The PDK used here is IHP SG13G2 with a modified .lib file: the timing, capacitance and power values were changed, while the .lef, .gds and wire RC files are unchanged. All results below are for the modified .lib, and differ from what the original PDK gives.

File: src/rtl/aes_encrypt_ctrl.sv
// Round sequencer for AES-128 encryption around a single-round core.
// It performs the initial AddRoundKey, iterates rounds 0..9, then holds the ciphertext until it is accepted.
module aes_encrypt_ctrl (
  input  logic         clock,
  input  logic         resetn,
  input  logic         in_valid,
  output logic         in_ready,
  input  logic [127:0] in_text,
  input  logic [127:0] in_key,
  output logic         out_valid,
  input  logic         out_ready,
  output logic [127:0] out_text,
  output logic         busy,
  output logic         core_enable,
  output logic [127:0] core_text,
  output logic [127:0] core_key,
  output logic [3:0]   core_round,
  input  logic [127:0] core_text_out,
  input  logic [127:0] core_key_out,
  input  logic         core_done
);

  typedef enum logic [1:0] {IDLE, RUN, GAP, OUT} fsm_e;

  localparam logic [3:0] LastRound = 4'd9;

  fsm_e         fsm_q, fsm_d;
  logic [127:0] state_q, state_d;
  logic [127:0] key_q, key_d;
  logic [127:0] out_q, out_d;
  logic [3:0]   round_q, round_d;

  // Reset discards any block in flight and clears every visible register.
  always_ff @(posedge clock or negedge resetn) begin
    if (!resetn) begin
      fsm_q   <= IDLE;
      state_q <= '0;
      key_q   <= '0;
      out_q   <= '0;
      round_q <= '0;
    end else begin
      fsm_q   <= fsm_d;
      state_q <= state_d;
      key_q   <= key_d;
      out_q   <= out_d;
      round_q <= round_d;
    end
  end

  always_comb begin
    fsm_d   = fsm_q;
    state_d = state_q;
    key_d   = key_q;
    out_d   = out_q;
    round_d = round_q;
    case (fsm_q)
      IDLE: begin
        if (in_valid) begin
          state_d = in_text ^ in_key;
          key_d   = in_key;
          round_d = '0;
          fsm_d   = RUN;
        end
      end
      RUN: begin
        if (core_done) begin
          state_d = core_text_out;
          key_d   = core_key_out;
          if (round_q == LastRound) begin
            out_d = core_text_out;
            fsm_d = OUT;
          end else begin
            round_d = round_q + 4'd1;
            fsm_d   = GAP;
          end
        end
      end
      // The core still shows the previous round's done here, so it is not sampled.
      GAP: begin
        fsm_d = RUN;
      end
      OUT: begin
        if (out_ready) begin
          fsm_d = IDLE;
        end
      end
      default: begin
        fsm_d = IDLE;
      end
    endcase
  end

  assign in_ready    = (fsm_q == IDLE);
  assign out_valid   = (fsm_q == OUT);
  assign busy        = (fsm_q == RUN) || (fsm_q == GAP);
  assign core_enable = (fsm_q == RUN);
  assign core_text   = state_q;
  assign core_key    = key_q;
  assign core_round  = round_q;
  assign out_text    = out_q;

endmodule

File: config.mk
export PLATFORM = ihp-sg13g2
export DESIGN_NAME = aes_encrypt_ctrl
export DESIGN_NICKNAME = d
export VERILOG_FILES = /design/src/rtl/aes_encrypt_ctrl.sv
export SDC_FILE = /design/constraint.sdc
export NUM_CORES = 1
export LEC_CHECK = 0
export BUFFER_PORTS_ARGS = -buffer_cell sg13g2_buf_2
export CORE_MARGIN = 20
export CORE_UTILIZATION = 45
export CTS_CLUSTER_SIZE = 8
export DETAILED_ROUTE_END_ITERATION = 7
export LIB_FILES = /design/modified/sg13g2_stdcell_typ_1p20V_25C.lib
export PLACE_DENSITY = 0.76
export SLEW_MARGIN = 10
export SYNTH_ARGS = -nofsm -noshare
export SYNTH_HDL_FRONTEND = slang
export SYNTH_SLANG_ARGS = --single-unit
File: constraint.sdc
create_clock -name clock -period 4.7 [get_ports clock]
set_input_delay 0.94 -clock clock [delete_from_list [all_inputs] [get_ports clock]]
set_output_delay 0.94 -clock clock [all_outputs]
set_load 0.1 [all_outputs]
File: ihp-sg13g2_excerpts/config.mk
# From ihp-sg13g2/config.mk (excerpt)
# A value set with ?= is a default, which the design's own settings replace.
export DONT_USE_CELLS += \
sg13g2_lgcp_1 \
sg13g2_sighold \
sg13g2_slgcp_1 \
sg13g2_dfrbp_2
export CORE_MARGIN ?= 17.5
export PLACE_DENSITY ?= 0.65
export MIN_ROUTING_LAYER    ?= Metal2
export MAX_ROUTING_LAYER    ?= Metal5
File: ihp-sg13g2_excerpts/tech.lef
# From ihp-sg13g2/lef/sg13g2_tech.lef (excerpt)
LAYER Metal1
  TYPE ROUTING ;
  DIRECTION HORIZONTAL ;
  PITCH 0.42 ;
  WIDTH 0.16 ;
END Metal1
LAYER Metal2
  TYPE ROUTING ;
  DIRECTION VERTICAL ;
  PITCH 0.48 ;
  WIDTH 0.20 ;
END Metal2
LAYER Metal3
  TYPE ROUTING ;
  DIRECTION HORIZONTAL ;
  PITCH 0.42 ;
  WIDTH 0.20 ;
END Metal3
LAYER Metal4
  TYPE ROUTING ;
  DIRECTION VERTICAL ;
  PITCH 0.48 ;
  WIDTH 0.20 ;
END Metal4
LAYER Metal5
  TYPE ROUTING ;
  DIRECTION HORIZONTAL ;
  PITCH 0.42 ;
  WIDTH 0.20 ;
END Metal5
# From ihp-sg13g2/lef/sg13g2_stdcell.lef (excerpt)
SITE CoreSite
  CLASS CORE ;
  SIZE 0.48 BY 3.78 ;
END CoreSite
File: ihp-sg13g2_excerpts/setRC.tcl
# From ihp-sg13g2/setRC.tcl (excerpt)
# Resistance in kohm and capacitance in pF, per um of wire. Final timing uses extracted values instead.
set_layer_rc -layer Metal2 -resistance 2.53519E-03 -capacitance 1.69121E-04
set_layer_rc -layer Metal3 -resistance 1.54329E-03 -capacitance 1.82832E-04
set_layer_rc -layer Metal4 -resistance 6.31424E-04 -capacitance 1.66454E-04
set_layer_rc -layer Metal5 -resistance 6.84051E-04 -capacitance 8.57431E-05
set_wire_rc -signal -resistance 2.07259E-03 -capacitance 1.73072E-04
set_wire_rc -clock -resistance 2.48603E-03 -capacitance 1.44812E-04
File: ihp-sg13g2_excerpts/modified/cells.lib
/* Modified .lib (not the original IHP SG13G2 values) */
/* An excerpt, not the whole library; the values are the modified ones that the flow read. It holds,
   for a selection of cell families, the type with the most total area after synthesis of run 1. It
   also covers part of the worst setup path after layout of run 1. Some of that path's arcs have
   their delay table, with only the index points near the path's slews and loads. Of an arc's
   conditions, only those that set its delay on the path are kept. The other tables are samples, cut
   to their first index points. Other cells, attributes and tables are omitted. */
/* /design/modified/sg13g2_stdcell_typ_1p20V_25C.lib (modified) */
library (sg13g2_stdcell_typ_1p20V_25C) {
  delay_model : table_lookup;
  capacitive_load_unit (1,pf);
  leakage_power_unit : "1pW";
  time_unit : "1ns";
  voltage_unit : "1V";
  input_threshold_pct_fall : 50;
  input_threshold_pct_rise : 50;
  nom_voltage : 1.2;
  output_threshold_pct_fall : 50;
  output_threshold_pct_rise : 50;
  slew_lower_threshold_pct_fall : 20;
  slew_lower_threshold_pct_rise : 20;
  slew_upper_threshold_pct_fall : 80;
  slew_upper_threshold_pct_rise : 80;
  power_lut_template (POWER_7x7ds1) {
    variable_1 : input_transition_time;
    variable_2 : total_output_net_capacitance;
  }
  lu_table_template (TIMING_DELAY_7x7ds1) {
    variable_1 : input_net_transition;
    variable_2 : total_output_net_capacitance;
  }
  power_lut_template (passive_POWER_7x1ds1) {
    variable_1 : input_transition_time;
  }
  cell (sg13g2_a221oi_1) {
    area : 14.5152;
    cell_leakage_power : 235.205;
    pin (Y) {
      direction : "output";
      function : "!((A1*A2)+(B1*B2)+C1)";
      timing () {
        related_pin : "A1";
        timing_sense : negative_unate;
        timing_type : combinational;
        cell_rise (TIMING_DELAY_7x7ds1) {
          index_1 ("0.0186, 0.0966, 0.174");
          index_2 ("0.001, 0.0234, 0.039");
          values ( \
            "0.124944, 0.3596, 0.520558", \
            "0.15811, 0.395226, 0.556584", \
            "0.181129, 0.422081, 0.583782" \
          );
        }
      }
    }
    pin (A1) {
      direction : "input";
      capacitance : 0.00284789;
    }
    pin (A2) {
      direction : "input";
      capacitance : 0.00288237;
    }
    pin (B1) {
      direction : "input";
      capacitance : 0.00280755;
    }
    pin (B2) {
      direction : "input";
      capacitance : 0.00289977;
    }
    pin (C1) {
      direction : "input";
      capacitance : 0.00274166;
    }
  }
  cell (sg13g2_and2_1) {
    area : 9.072;
    cell_leakage_power : 170.636;
    pin (X) {
      direction : "output";
      function : "(A*B)";
      timing () {
        related_pin : "A";
        timing_sense : positive_unate;
        timing_type : combinational;
        cell_rise (TIMING_DELAY_7x7ds1) {
          index_1 ("0.0186, 0.0966");
          index_2 ("0.001, 0.0234, 0.039");
          values ( \
            "0.0503861, 0.102662, 0.135877", \
            "0.0748503, 0.127866, 0.161023" \
          );
        }
      }
    }
    pin (A) {
      direction : "input";
      capacitance : 0.00305107;
    }
    pin (B) {
      direction : "input";
      capacitance : 0.00304334;
    }
  }
  cell (sg13g2_buf_1) {
    area : 7.2576;
    pin (X) {
      direction : "output";
      function : "A";
      timing () {
        related_pin : "A";
        timing_sense : positive_unate;
        timing_type : combinational;
        cell_rise (TIMING_DELAY_7x7ds1) {
          index_1 ("0.0966, 0.174, 0.3294");
          index_2 ("0.0234, 0.039, 0.0648");
          values ( \
            "0.188027, 0.243023, 0.333509", \
            "0.215182, 0.270072, 0.360712", \
            "0.255407, 0.310194, 0.400424" \
          );
        }
      }
    }
    pin (A) {
      direction : "input";
      capacitance : 0.00262553;
    }
  }
  cell (sg13g2_buf_16) {
    area : 45.36;
    cell_leakage_power : 1523.93;
    pin (X) {
      direction : "output";
      function : "A";
    }
    pin (A) {
      direction : "input";
      capacitance : 0.0197779;
    }
  }
  cell (sg13g2_dfrbpq_1) {
    area : 48.9888;
    cell_leakage_power : 449.254;
    pin (Q) {
      direction : "output";
      function : "IQ";
      timing () {
        related_pin : "CLK";
        timing_sense : non_unate;
        timing_type : rising_edge;
        cell_fall (TIMING_DELAY_7x7ds1) {
          index_1 ("0.0186, 0.0966");
          index_2 ("0.0234, 0.039");
          values ( \
            "0.294856, 0.343661", \
            "0.348063, 0.39706" \
          );
        }
      }
    }
    pin (CLK) {
      direction : "input";
      capacitance : 0.00304665;
      internal_power () {
        rise_power (passive_POWER_7x1ds1) {
          index_1 ("0.0186, 0.0966");
          values ( \
            "0.0118201, 0.0114067" \
          );
        }
      }
    }
    pin (D) {
      direction : "input";
      capacitance : 0.00156158;
    }
    pin (RESET_B) {
      direction : "input";
      capacitance : 0.00559533;
    }
    ff (IQ,IQN) {
      clear : "RESET_B'";
      clocked_on : "CLK";
      next_state : "D";
    }
  }
  cell (sg13g2_inv_1) {
    area : 5.4432;
    cell_leakage_power : 89.4645;
    pin (Y) {
      direction : "output";
      function : "!(A)";
      timing () {
        related_pin : "A";
        timing_sense : negative_unate;
        timing_type : combinational;
        cell_rise (TIMING_DELAY_7x7ds1) {
          index_1 ("0.0186, 0.0966, 0.174");
          index_2 ("0.001, 0.0234, 0.039");
          values ( \
            "0.0242663, 0.100178, 0.151202", \
            "0.0470034, 0.150307, 0.203364", \
            "0.058362, 0.190015, 0.24926" \
          );
        }
      }
    }
    pin (A) {
      direction : "input";
      capacitance : 0.0030395;
    }
  }
  cell (sg13g2_mux2_1) {
    area : 18.144;
    cell_leakage_power : 416.313;
    pin (X) {
      direction : "output";
      function : "(!S*A0)+(S*A1)";
      timing () {
        related_pin : "S";
        timing_sense : negative_unate;
        timing_type : combinational;
        when : "(A0 * !A1)";
        cell_fall (TIMING_DELAY_7x7ds1) {
          index_1 ("0.0966, 0.174, 0.3294");
          index_2 ("0.001, 0.0234");
          values ( \
            "0.20811, 0.287976", \
            "0.233852, 0.313575", \
            "0.270776, 0.350613" \
          );
        }
      }
      internal_power () {
        related_pin : "S";
        rise_power (POWER_7x7ds1) {
          index_1 ("0.0186, 0.0966");
          index_2 ("0.001, 0.0234, 0.039");
          values ( \
            "0.0159751, 0.016645, 0.0166934", \
            "0.0158144, 0.0164502, 0.016553" \
          );
        }
      }
    }
    pin (A0) {
      direction : "input";
      capacitance : 0.00250249;
    }
    pin (A1) {
      direction : "input";
      capacitance : 0.00259615;
    }
    pin (S) {
      direction : "input";
      capacitance : 0.00454528;
    }
  }
  cell (sg13g2_nand2b_1) {
    area : 9.072;
    cell_leakage_power : 122.187;
    pin (Y) {
      direction : "output";
      function : "!(!A_N*B)";
      timing () {
        related_pin : "B";
        timing_sense : negative_unate;
        timing_type : combinational;
        cell_rise (TIMING_DELAY_7x7ds1) {
          index_1 ("0.0966, 0.174");
          index_2 ("0.039, 0.0648, 0.108");
          values ( \
            "0.222914, 0.312705, 0.462435", \
            "0.272435, 0.365424, 0.515596" \
          );
        }
      }
    }
    pin (A_N) {
      direction : "input";
      capacitance : 0.00248882;
    }
    pin (B) {
      direction : "input";
      capacitance : 0.00335816;
    }
  }
  cell (sg13g2_nor4_2) {
    area : 21.7728;
    cell_leakage_power : 245.428;
    pin (Y) {
      direction : "output";
      function : "!(A+B+C+D)";
      timing () {
        related_pin : "A";
        timing_sense : negative_unate;
        timing_type : combinational;
        cell_rise (TIMING_DELAY_7x7ds1) {
          index_1 ("0.0186, 0.0966, 0.174");
          index_2 ("0.001, 0.0468, 0.078");
          values ( \
            "0.150125, 0.521254, 0.770167", \
            "0.184491, 0.556362, 0.806169", \
            "0.206974, 0.582733, 0.832823" \
          );
        }
      }
    }
    pin (A) {
      direction : "input";
      capacitance : 0.00656512;
    }
    pin (B) {
      direction : "input";
      capacitance : 0.00651756;
    }
    pin (C) {
      direction : "input";
      capacitance : 0.00646615;
    }
    pin (D) {
      direction : "input";
      capacitance : 0.00630873;
    }
  }
  cell (sg13g2_o21ai_1) {
    area : 9.072;
    cell_leakage_power : 195.026;
    pin (Y) {
      direction : "output";
      function : "!((A1+A2)*B1)";
      timing () {
        related_pin : "A1";
        timing_sense : negative_unate;
        timing_type : combinational;
        cell_rise (TIMING_DELAY_7x7ds1) {
          index_1 ("0.0186, 0.0966, 0.174");
          index_2 ("0.001, 0.0234, 0.039");
          values ( \
            "0.0815466, 0.272825, 0.4038", \
            "0.116325, 0.312359, 0.44368", \
            "0.138938, 0.346193, 0.477995" \
          );
        }
      }
    }
    pin (A1) {
      direction : "input";
      capacitance : 0.00350641;
    }
    pin (A2) {
      direction : "input";
      capacitance : 0.00347422;
    }
    pin (B1) {
      direction : "input";
      capacitance : 0.00333802;
    }
  }
  cell (sg13g2_or4_1) {
    area : 14.5152;
    cell_leakage_power : 150.172;
    pin (X) {
      direction : "output";
      function : "(A+B+C+D)";
      timing () {
        related_pin : "A";
        timing_sense : positive_unate;
        timing_type : combinational;
        cell_rise (TIMING_DELAY_7x7ds1) {
          index_1 ("0.0186, 0.0966, 0.174");
          index_2 ("0.001, 0.0234, 0.039");
          values ( \
            "0.070252, 0.142679, 0.188631", \
            "0.115055, 0.187323, 0.233291", \
            "0.146015, 0.219567, 0.265367" \
          );
        }
      }
    }
    pin (A) {
      direction : "input";
      capacitance : 0.00251021;
    }
    pin (B) {
      direction : "input";
      capacitance : 0.00242224;
    }
    pin (C) {
      direction : "input";
      capacitance : 0.00239046;
    }
    pin (D) {
      direction : "input";
      capacitance : 0.00231082;
    }
  }
  cell (sg13g2_xor2_1) {
    area : 14.5152;
    cell_leakage_power : 317.885;
    pin (X) {
      direction : "output";
      function : "(A^B)";
      timing () {
        related_pin : "A";
        timing_sense : non_unate;
        timing_type : combinational;
        cell_rise (TIMING_DELAY_7x7ds1) {
          index_1 ("0.0186, 0.0966, 0.174");
          index_2 ("0.001, 0.0234, 0.039");
          values ( \
            "0.0857403, 0.278374, 0.410308", \
            "0.127516, 0.3267, 0.459063", \
            "0.153081, 0.36738, 0.500852" \
          );
        }
      }
      internal_power () {
        related_pin : "B";
        rise_power (POWER_7x7ds1) {
          index_1 ("0.0186, 0.0966, 0.174");
          index_2 ("0.001, 0.0234, 0.039");
          values ( \
            "0.00890586, 0.0083811, 0.0081098", \
            "0.00803248, 0.0079629, 0.00778762", \
            "0.0078374, 0.00786395, 0.00773531" \
          );
        }
      }
    }
    pin (A) {
      direction : "input";
      capacitance : 0.00712413;
    }
    pin (B) {
      direction : "input";
      capacitance : 0.00636816;
    }
  }
}
(results with the modified .lib)
# The excerpt's cells in the synthesized netlist of run 1
# synth_cell_usage
lib_cell	count	total_area_um2
dfrbpq_1	390	19105.6
mux2_1	640	11612.2
xor2_1	129	1872.5
buf_16	21	952.6
nand2b_1	5	45.4
inv_1	6	32.7
a221oi_1	2	29.0
o21ai_1	3	27.2
nor4_2	1	21.8
or4_1	1	14.5
and2_1	1	9.1
other types (14)	79	1121.2
total	1278	34843.7

# Slew, load and delay along the final worst setup path of run 1
# Loads are pin plus wire capacitance. Wire resistance can move a delay away from a plain table lookup.
# layout_launch
kind	reg-to-reg
launch_clk_at_ns	0.3938
# layout_arcs
lib_cell	pins	edge_in_out	input_wire_delay_ns	in_slew_ns	load_cap_pF	cell_delay_ns	out_arrival_ns
dfrbpq_1	CLK to Q	rise to fall	0.0000	0.0322	0.0283	0.3191	0.7129
nand2b_1	B to Y	fall to rise	0.0003	0.1301	0.0394	0.2456	0.9588
buf_1	A to X	rise to rise	0.0003	0.2222	0.0318	0.2567	1.2158
buf_1	A to X	rise to rise	0.0008	0.1714	0.0545	0.3225	1.5390
buf_1	A to X	rise to rise	0.0018	0.2853	0.0404	0.3034	1.8443
buf_1	A to X	rise to rise	0.0006	0.2147	0.0388	0.2794	2.1243
buf_1	A to X	rise to rise	0.0010	0.2067	0.0368	0.2704	2.3956
buf_1	A to X	rise to rise	0.0001	0.1962	0.0492	0.3111	2.7068
mux2_1	S to X	rise to fall	0.0007	0.2589	0.0074	0.2768	2.9844
mux2_1	A0 to X	fall to fall	0.0001	0.0605	0.0042	0.1513	3.1357
# layout_capture
arrival_ns	3.1358
required_time_ns	4.9237
path_slack_ns	1.7879

(results with the modified .lib)
==> results of run 1 <==
[through the flow]
step                      power, uW  std cells  util [%]
final                         25100       2342      60.1
after global routing          25600       2342      60.1
after CTS                     25100       2342      60.1
after detailed placement      21000       2276      56.1
after global placement        20900       2276      56.1
after floorplan               18500       1278         -
[critical path: cells and delay by family (launching register included)]
family / cells / cell delay [ps]
buf+inv: 6 / 1740
flops: 1 / 320
mux: 2 / 430
simple gates: 1 / 250
[layout by cell type (no fill, tap or decap), types with 2 or more instances in the layout]
master,instances
a21oi_1,2
a221oi_1,2
a22oi_1,2
buf_1,163
buf_16,65
buf_2,914
dfrbpq_1,390
inv_1,6
inv_2,2
mux2_1,640
nand2_1,3
nand2b_1,5
nand3_1,2
nand4_1,3
nor2_1,2
o21ai_1,3
xor2_1,129
[registers in the layout, indices dropped and copies added (netlist names)]
| signal | cells |
|---|---|
| core_key | 128 |
| core_text | 128 |
| out_text | 128 |
| core_round | 4 |
| fsm_q | 2 |
[cell families after synthesis]
kind of cell,Yosys count
xor+xnor,129
simple gates,21
compound gates,10
buf+inv,88
mux,640
flops,390
[area by class of cell]
class	count	area, um2
Clock buffer	65	2950
Fill cell	3612	30200
Multi-Input combinational cell	800	13800
Inverter	7	39.9
Sequential cell	390	19100
Clock inverter	1	7.26
Timing Repair Buffer	1079	9510
[layer usage]
layer / global-route usage (%) / up-vias
Metal1: - / 6987
Metal2: 27.8 / 6954
Metal3: 22.9 / 212
Metal4: 0.212 / 8
Metal5: 0 / -
[worst min path at each step]
stage	to	slack, ps	cells after the start
6_report	core_text[63]	430	1
5_1_grt	core_key[41]	450	1
4_1_cts	out_text[120]	440	1
3_5_place_dp	core_key[45]	420	1
3_3_place_gp	core_text[114]	420	1
2_1_floorplan	fsm_q[1]	510	3
[power by group]
group          switching [uW]  internal (uW)  total [uW]
registers                 645           7310        7950
logic                    7870           5200       13100
clock network            1080           2960        4050
==> flow_summary.toml, run 1 <==
[outcome]
run_status = "finished, final reports clean"

[setup_path]
critPathLaunchType = "flip-flop"
endpoint_kind = "flip-flop"
crit-reg2reg-launch = "fsm_q[0]"
worstSetupEndpoint = "core_text[61]"
arrival_ps = 3140
worstPathRequired_ps = 4920
path_class = "reg -> reg"
regToRegSetupSlack_ps = 1790
reg2reg_depth = 9
crit_start = "fsm_q[0]"
worst-path-max-fanout = 8
critical_path_most_common_cell = "buf_1"
worstReg2RegEnd = "core_text[61]"
path_cells = "nand2b_1 > buf_1 > buf_1 > buf_1 > buf_1 > buf_1 > buf_1 > mux2_1 > mux2_1"
crit_path_top_delay_cell = "dfrbpq_1"
slowest_delay_ps = 320

[routing]
dr_total_vias = 14161
wirelength_metal2_um = 49000
metal3_wirelength_from_detailed_routing_um = 51800
detail_route.drc_violations = 0
wl_per_cell_um = 43.8
routed_via_density = 6.05
highest_layer = "Metal5"
detailroute.wirelength.metal4_um = 1650
finalWirelength_um = 103000
initialDrtViolationCount = 696
first_pass_detailed_route_iteration_total = 4
count_of_antenna_violating_nets_left_after_detailed_routing = 0

[sta]
final_cycle_share_pct = 62.0
fin_setup_tns_ps = 0
max_fanout_violation_count = 0
maxSlewViolCount = 0
final.setup.worst_slack_ps = 1790
min_period_ps = 2910
tightestPinTransition_ps = 550
max_clock_freq_mhz = 343
final_worst_hold_slack_ps = 435
final_hold_viol_count = 0
setup_repair_after_global_routing_missed_its_margin = "false"
slew_headroom_pct = 78.1
fin_skew_ps = 10.7
setup_viol = 0

[job]
max_cap_viol_count = 0

[synth]
seq_area_frac_synth_pct = 54.8
synth_cells = 1278
synth.avg_cell_area_um2 = 27.3
synthMuxAreaShare_pct = 33.3
synth.cell_area_um2 = 34800
synth_most_common_cell = "mux2_1"
mappedNetlistNets = 1795
post_synth_xor_area_fraction_pct = 5.37
synthFlopType = "dfrbpq_1"
synth-seq-cells = 390
synth_area_leaders = "dfrbpq_1 (55%), mux2_1 (33%), xor2_1 (5.4%), buf_16 (2.7%), buf_8 (1.4%)"
synth.largest_area_cell = "dfrbpq_1"
yosys_top_cell_area_share_pct = 54.8
area_fraction_in_compound_gates_after_synthesis_pct = 0.312
yosysWarnings = 1
synth_comb_area_leader = "multiplexers"
synth_simple_gate_area_share_pct = 0.614
netlist_top_cells_count = "mux2_1 (640), dfrbpq_1 (390), xor2_1 (129), buf_16 (21), buf_2 (21)"
synthDistinctLibCells = 25

[clock_network]
cts.root.buffer_cell = "buf_16"
tritoncts.num_buffers = 58
clock_latency_ps = 390
clkSlewWorstSetupHoldPaths_ps = 30
cts_max_path_buffers = 3
cts.repair_timing.setup_buffer_count = 0
cts_tree = "built"
cts.sink_count = 390
resized_after_cts = 0
postCtsHoldBufs = 0
cts.htree.levels = 3

[floorplanning]
std_cell_rows = 72
fp.dieH_um = 318
floorplan.tapcells = 0
die_width_um = 318
full_die_area_um2 = 101000
coreArea_um2 = 75600
initial_core_util_pct = 46.1
ios = 909

[pwr]
leakage_uw = 2.33
peakVddDrop_v = 0.00697
power.density_nw_per_um2 = 552

[placement]
pre_cts_slack_ps = 1550
gpl.final_weighted_congestion = 0.696
place_hpwl_um = 88400
placedInstanceArea_um2 = 42500
buffer_ports.inserted = 908

[global_routing]
globalRouteOverflowTotal = 0
grt_max_degree = 9
grt_pass1_wl_um = 141000
grt_usage_pct = 12.6
via_count_of_the_first_global_routing_pass = 15993
grt_antenna_before_repair = 0

[layout]
antennaDiodeCount = 0
drive_above_1_share_pct = 42.1
fin_nets = 2853
area_growth_syn_to_layout_pct = 30.4
final_cell_area_um2 = 45400

[worst_hold_path]
worst_hold_path_type = "reg -> reg"
min_from = "core_text[63]"
Power figures use the tool's default switching activity.
==> run 2: changes to the inputs <==
--- a/config.mk
+++ b/config.mk
@@ -5,13 +5,14 @@
 export SDC_FILE = /design/constraint.sdc
 export NUM_CORES = 1
 export LEC_CHECK = 0
+export ABC_AREA = 1
 export BUFFER_PORTS_ARGS = -buffer_cell sg13g2_buf_2
 export CORE_MARGIN = 20
 export CORE_UTILIZATION = 45
 export CTS_CLUSTER_SIZE = 8
 export DETAILED_ROUTE_END_ITERATION = 7
 export LIB_FILES = /design/modified/sg13g2_stdcell_typ_1p20V_25C.lib
-export PLACE_DENSITY = 0.76
+export PLACE_DENSITY = 0.78
 export SLEW_MARGIN = 10
 export SYNTH_ARGS = -nofsm -noshare
 export SYNTH_HDL_FRONTEND = slang
==> constraint.sdc (replaced) <==
create_clock -name clock -period 2.5 [get_ports clock]
set_input_delay 0.5 -clock clock [delete_from_list [all_inputs] [get_ports clock]]
set_output_delay 0.5 -clock clock [all_outputs]
set_load 0.1 [all_outputs]
(results with the modified .lib)
==> run 2 against run 1 <==
- sequential cell count did not move
- first-iteration DRC count rose by 90%
- utilization shrank 1.1 points
- critical path depth is 4 lower
- power is 79% higher
- routed wire length grew 17%
- final area rose by 5.9%
- sequential share of layout area is 2.4 points lower
- global-route usage is 1.3 points higher
- highest routed layer unchanged
- setup slack got worse by 1500 ps
- sequential power rose by 86%
- die area rose by 6.4%
==> flow_summary.toml, run 2 <==
[outcome]
run_status = "finished, final reports clean"

[routing]
wl_per_cell_um = 35.1
routed_via_density = 5.88
count_of_antenna_violating_nets_left_after_detailed_routing = 0
first_pass_detailed_route_iteration_total = 5
finalWirelength_um = 120000
detail_route.drc_violations = 0
dr_total_vias = 20096
initialDrtViolationCount = 1323

[floorplanning]
die_width_um = 328
std_cell_rows = 75
ios = 909
floorplan.tapcells = 0
full_die_area_um2 = 108000
initial_core_util_pct = 45.8
fp.dieH_um = 328
coreArea_um2 = 81600

[synth]
netlist_top_cells_count = "dfrbpq_1 (390), a21oi_1 (375), nand2_1 (289), nor2_1 (225), nand2_2 (204)"
synth-seq-cells = 390
synthFlopType = "dfrbpq_1"
mappedNetlistNets = 2784
seq_area_frac_synth_pct = 51.1
synth.cell_area_um2 = 37400
synth_cells = 2267
synthDistinctLibCells = 23
synth.largest_area_cell = "dfrbpq_1"
yosysWarnings = 1
synth.avg_cell_area_um2 = 16.5
yosys_top_cell_area_share_pct = 51.1
synth_area_leaders = "dfrbpq_1 (51%), a21oi_1 (9.1%), nand2_2 (5.9%), nand2_1 (5.6%), nor2_1 (4.4%)"
synth_most_common_cell = "dfrbpq_1"

[pwr]
power.density_nw_per_um2 = 934
leakage_uw = 2.40
peakVddDrop_v = 0.0186
power_uw = 44900

[layout]
final_cell_area_um2 = 48100
drive_above_1_share_pct = 35.9
antennaDiodeCount = 0
mostFrequentLayoutCell = "buf_2"
non_filler_instance_count_after_layout = 3419
final_cell_mix = "buf_2 (938), dfrbpq_1 (390), a21oi_1 (375)"
area_growth_syn_to_layout_pct = 28.7
fin_nets = 3930

[sta]
slew_headroom_pct = 85.1
final_hold_viol_count = 0
fin_skew_ps = 10.2
setup_repair_after_global_routing_missed_its_margin = "false"
min_period_ps = 2260
tightestPinTransition_ps = 372
maxSlewViolCount = 0
setup_viol = 0
fin_setup_tns_ps = 0
final_cycle_share_pct = 90.3
max_fanout_violation_count = 0
max_clock_freq_mhz = 443

[clock_network]
cts.repair_timing.setup_buffer_count = 0
clkSlewWorstSetupHoldPaths_ps = 30
cts.root.buffer_cell = "buf_16"
cts_tree = "built"
resized_after_cts = 0
cts_max_path_buffers = 3
postCtsHoldBufs = 0
cts.sink_count = 390
tritoncts.num_buffers = 58
clock_latency_ps = 400
cts.htree.levels = 3

[global_routing]
grt_usage_pct = 13.9
grt_antenna_before_repair = 0
globalRouteOverflowTotal = 0
grt_max_degree = 9
grt_pass1_wl_um = 165000
via_count_of_the_first_global_routing_pass = 20075

[job]
max_cap_viol_count = 0

[placement]
buffer_ports.inserted = 908
placedCellCount = 3353
placedInstanceArea_um2 = 45200
place_hpwl_um = 103000
gpl.final_weighted_congestion = 0.654

[setup_path]
critical_path_most_common_cell = "buf_1"
crit-reg2reg-launch = "fsm_q[1]"
path_cells = "inv_4 > and2_1 > buf_1 > buf_1 > buf_16"
critPathLaunchType = "flip-flop"
worstPathRequired_ps = 2000
slowest_delay_ps = 330
path_class = "reg -> out"
worst-path-max-fanout = 6
endpoint_kind = "output port"
crit_path_top_delay_cell = "buf_1"
arrival_ps = 1760
crit_start = "fsm_q[1]"

[worst_hold_path]
min_from = "core_text_out[50]"
worst_hold_path_type = "in -> reg"
[run 2: cell types whose count changed in the layout (fill, tap and decap cells not counted), sizes merged, moves of 75 or more]
cell / delta
and2: +157
nor2: +225
mux2: -640
o21ai: +137
inv: +75
nand2b: +111
buf: +156
a21oi: +373
nand2: +490
[run 2: logic make-up after synthesis]
group	share of synthesized area, %
AND/OR/NAND/NOR	24.5
flip-flops	51.1
XOR/XNOR	2.37
AO/OA/AOI/OAI	12.5
buffers and inverters	9.54
[run 2: area by class of cell]
| cell class | instances | area (um2) |
|---|---|---|
| clock buffers | 65 | 2950 |
| clock inverters | 1 | 7.26 |
| fillers | 4343 | 33500 |
| inverters | 82 | 464 |
| multi-input cells | 1646 | 14700 |
| flip-flops and latches | 390 | 19100 |
| repair buffers | 1235 | 10900 |
[run 2: report_power, final]
| part | total (uW) | switching, uW | internal, uW |
|---|---|---|---|
| Combinational | 22500 | 16300 | 6130 |
| Sequential | 14800 | 1210 | 13600 |
| Clock | 7640 | 2070 | 5570 |
[run 2: stage by stage]
stage / hold slack, ps / util [%] / worst slack (ps)
after floorplan: 535 / - / 555
after global placement: 403 / 55.3 / 501
after detailed placement: 405 / 55.3 / 392
after CTS: 254 / 58.9 / 165
after global routing: 255 / 58.9 / 59.3
final: 330 / 58.9 / 242
[run 2: layer usage]
layer | up-vias | wire length (um) | part of all wire [%] | track usage, %
Metal1 | 9915 | - | - | -
Metal2 | 9473 | 58300 | 49 | 32.6
Metal3 | 696 | 55700 | 46 | 23.3
Metal4 | 12 | 5690 | 4.7 | 0.554
Metal5 | - | 253 | 0.21 | 0.0413
[run 2: final timing paths]
path | end | cells past startpoint | slack [ps]
hold reg to reg | core_key[125] | 2 | 410
max in group asynchronous | core_text[77] | 4 | 980
setup / recovery | core_enable | 5 | 240
min in group asynchronous | out_text[87] | 1 | 530
hold / removal | out_text[50] | 3 | 330
setup reg to reg | core_key[96] | 10 | 410
[run 2: critical path: cells and delay by family, from the launching register on]
family | cells | cell delay (ps)
buffers and inverters | 4 | 910
DFF | 1 | 310
and+or+nand+nor | 1 | 140
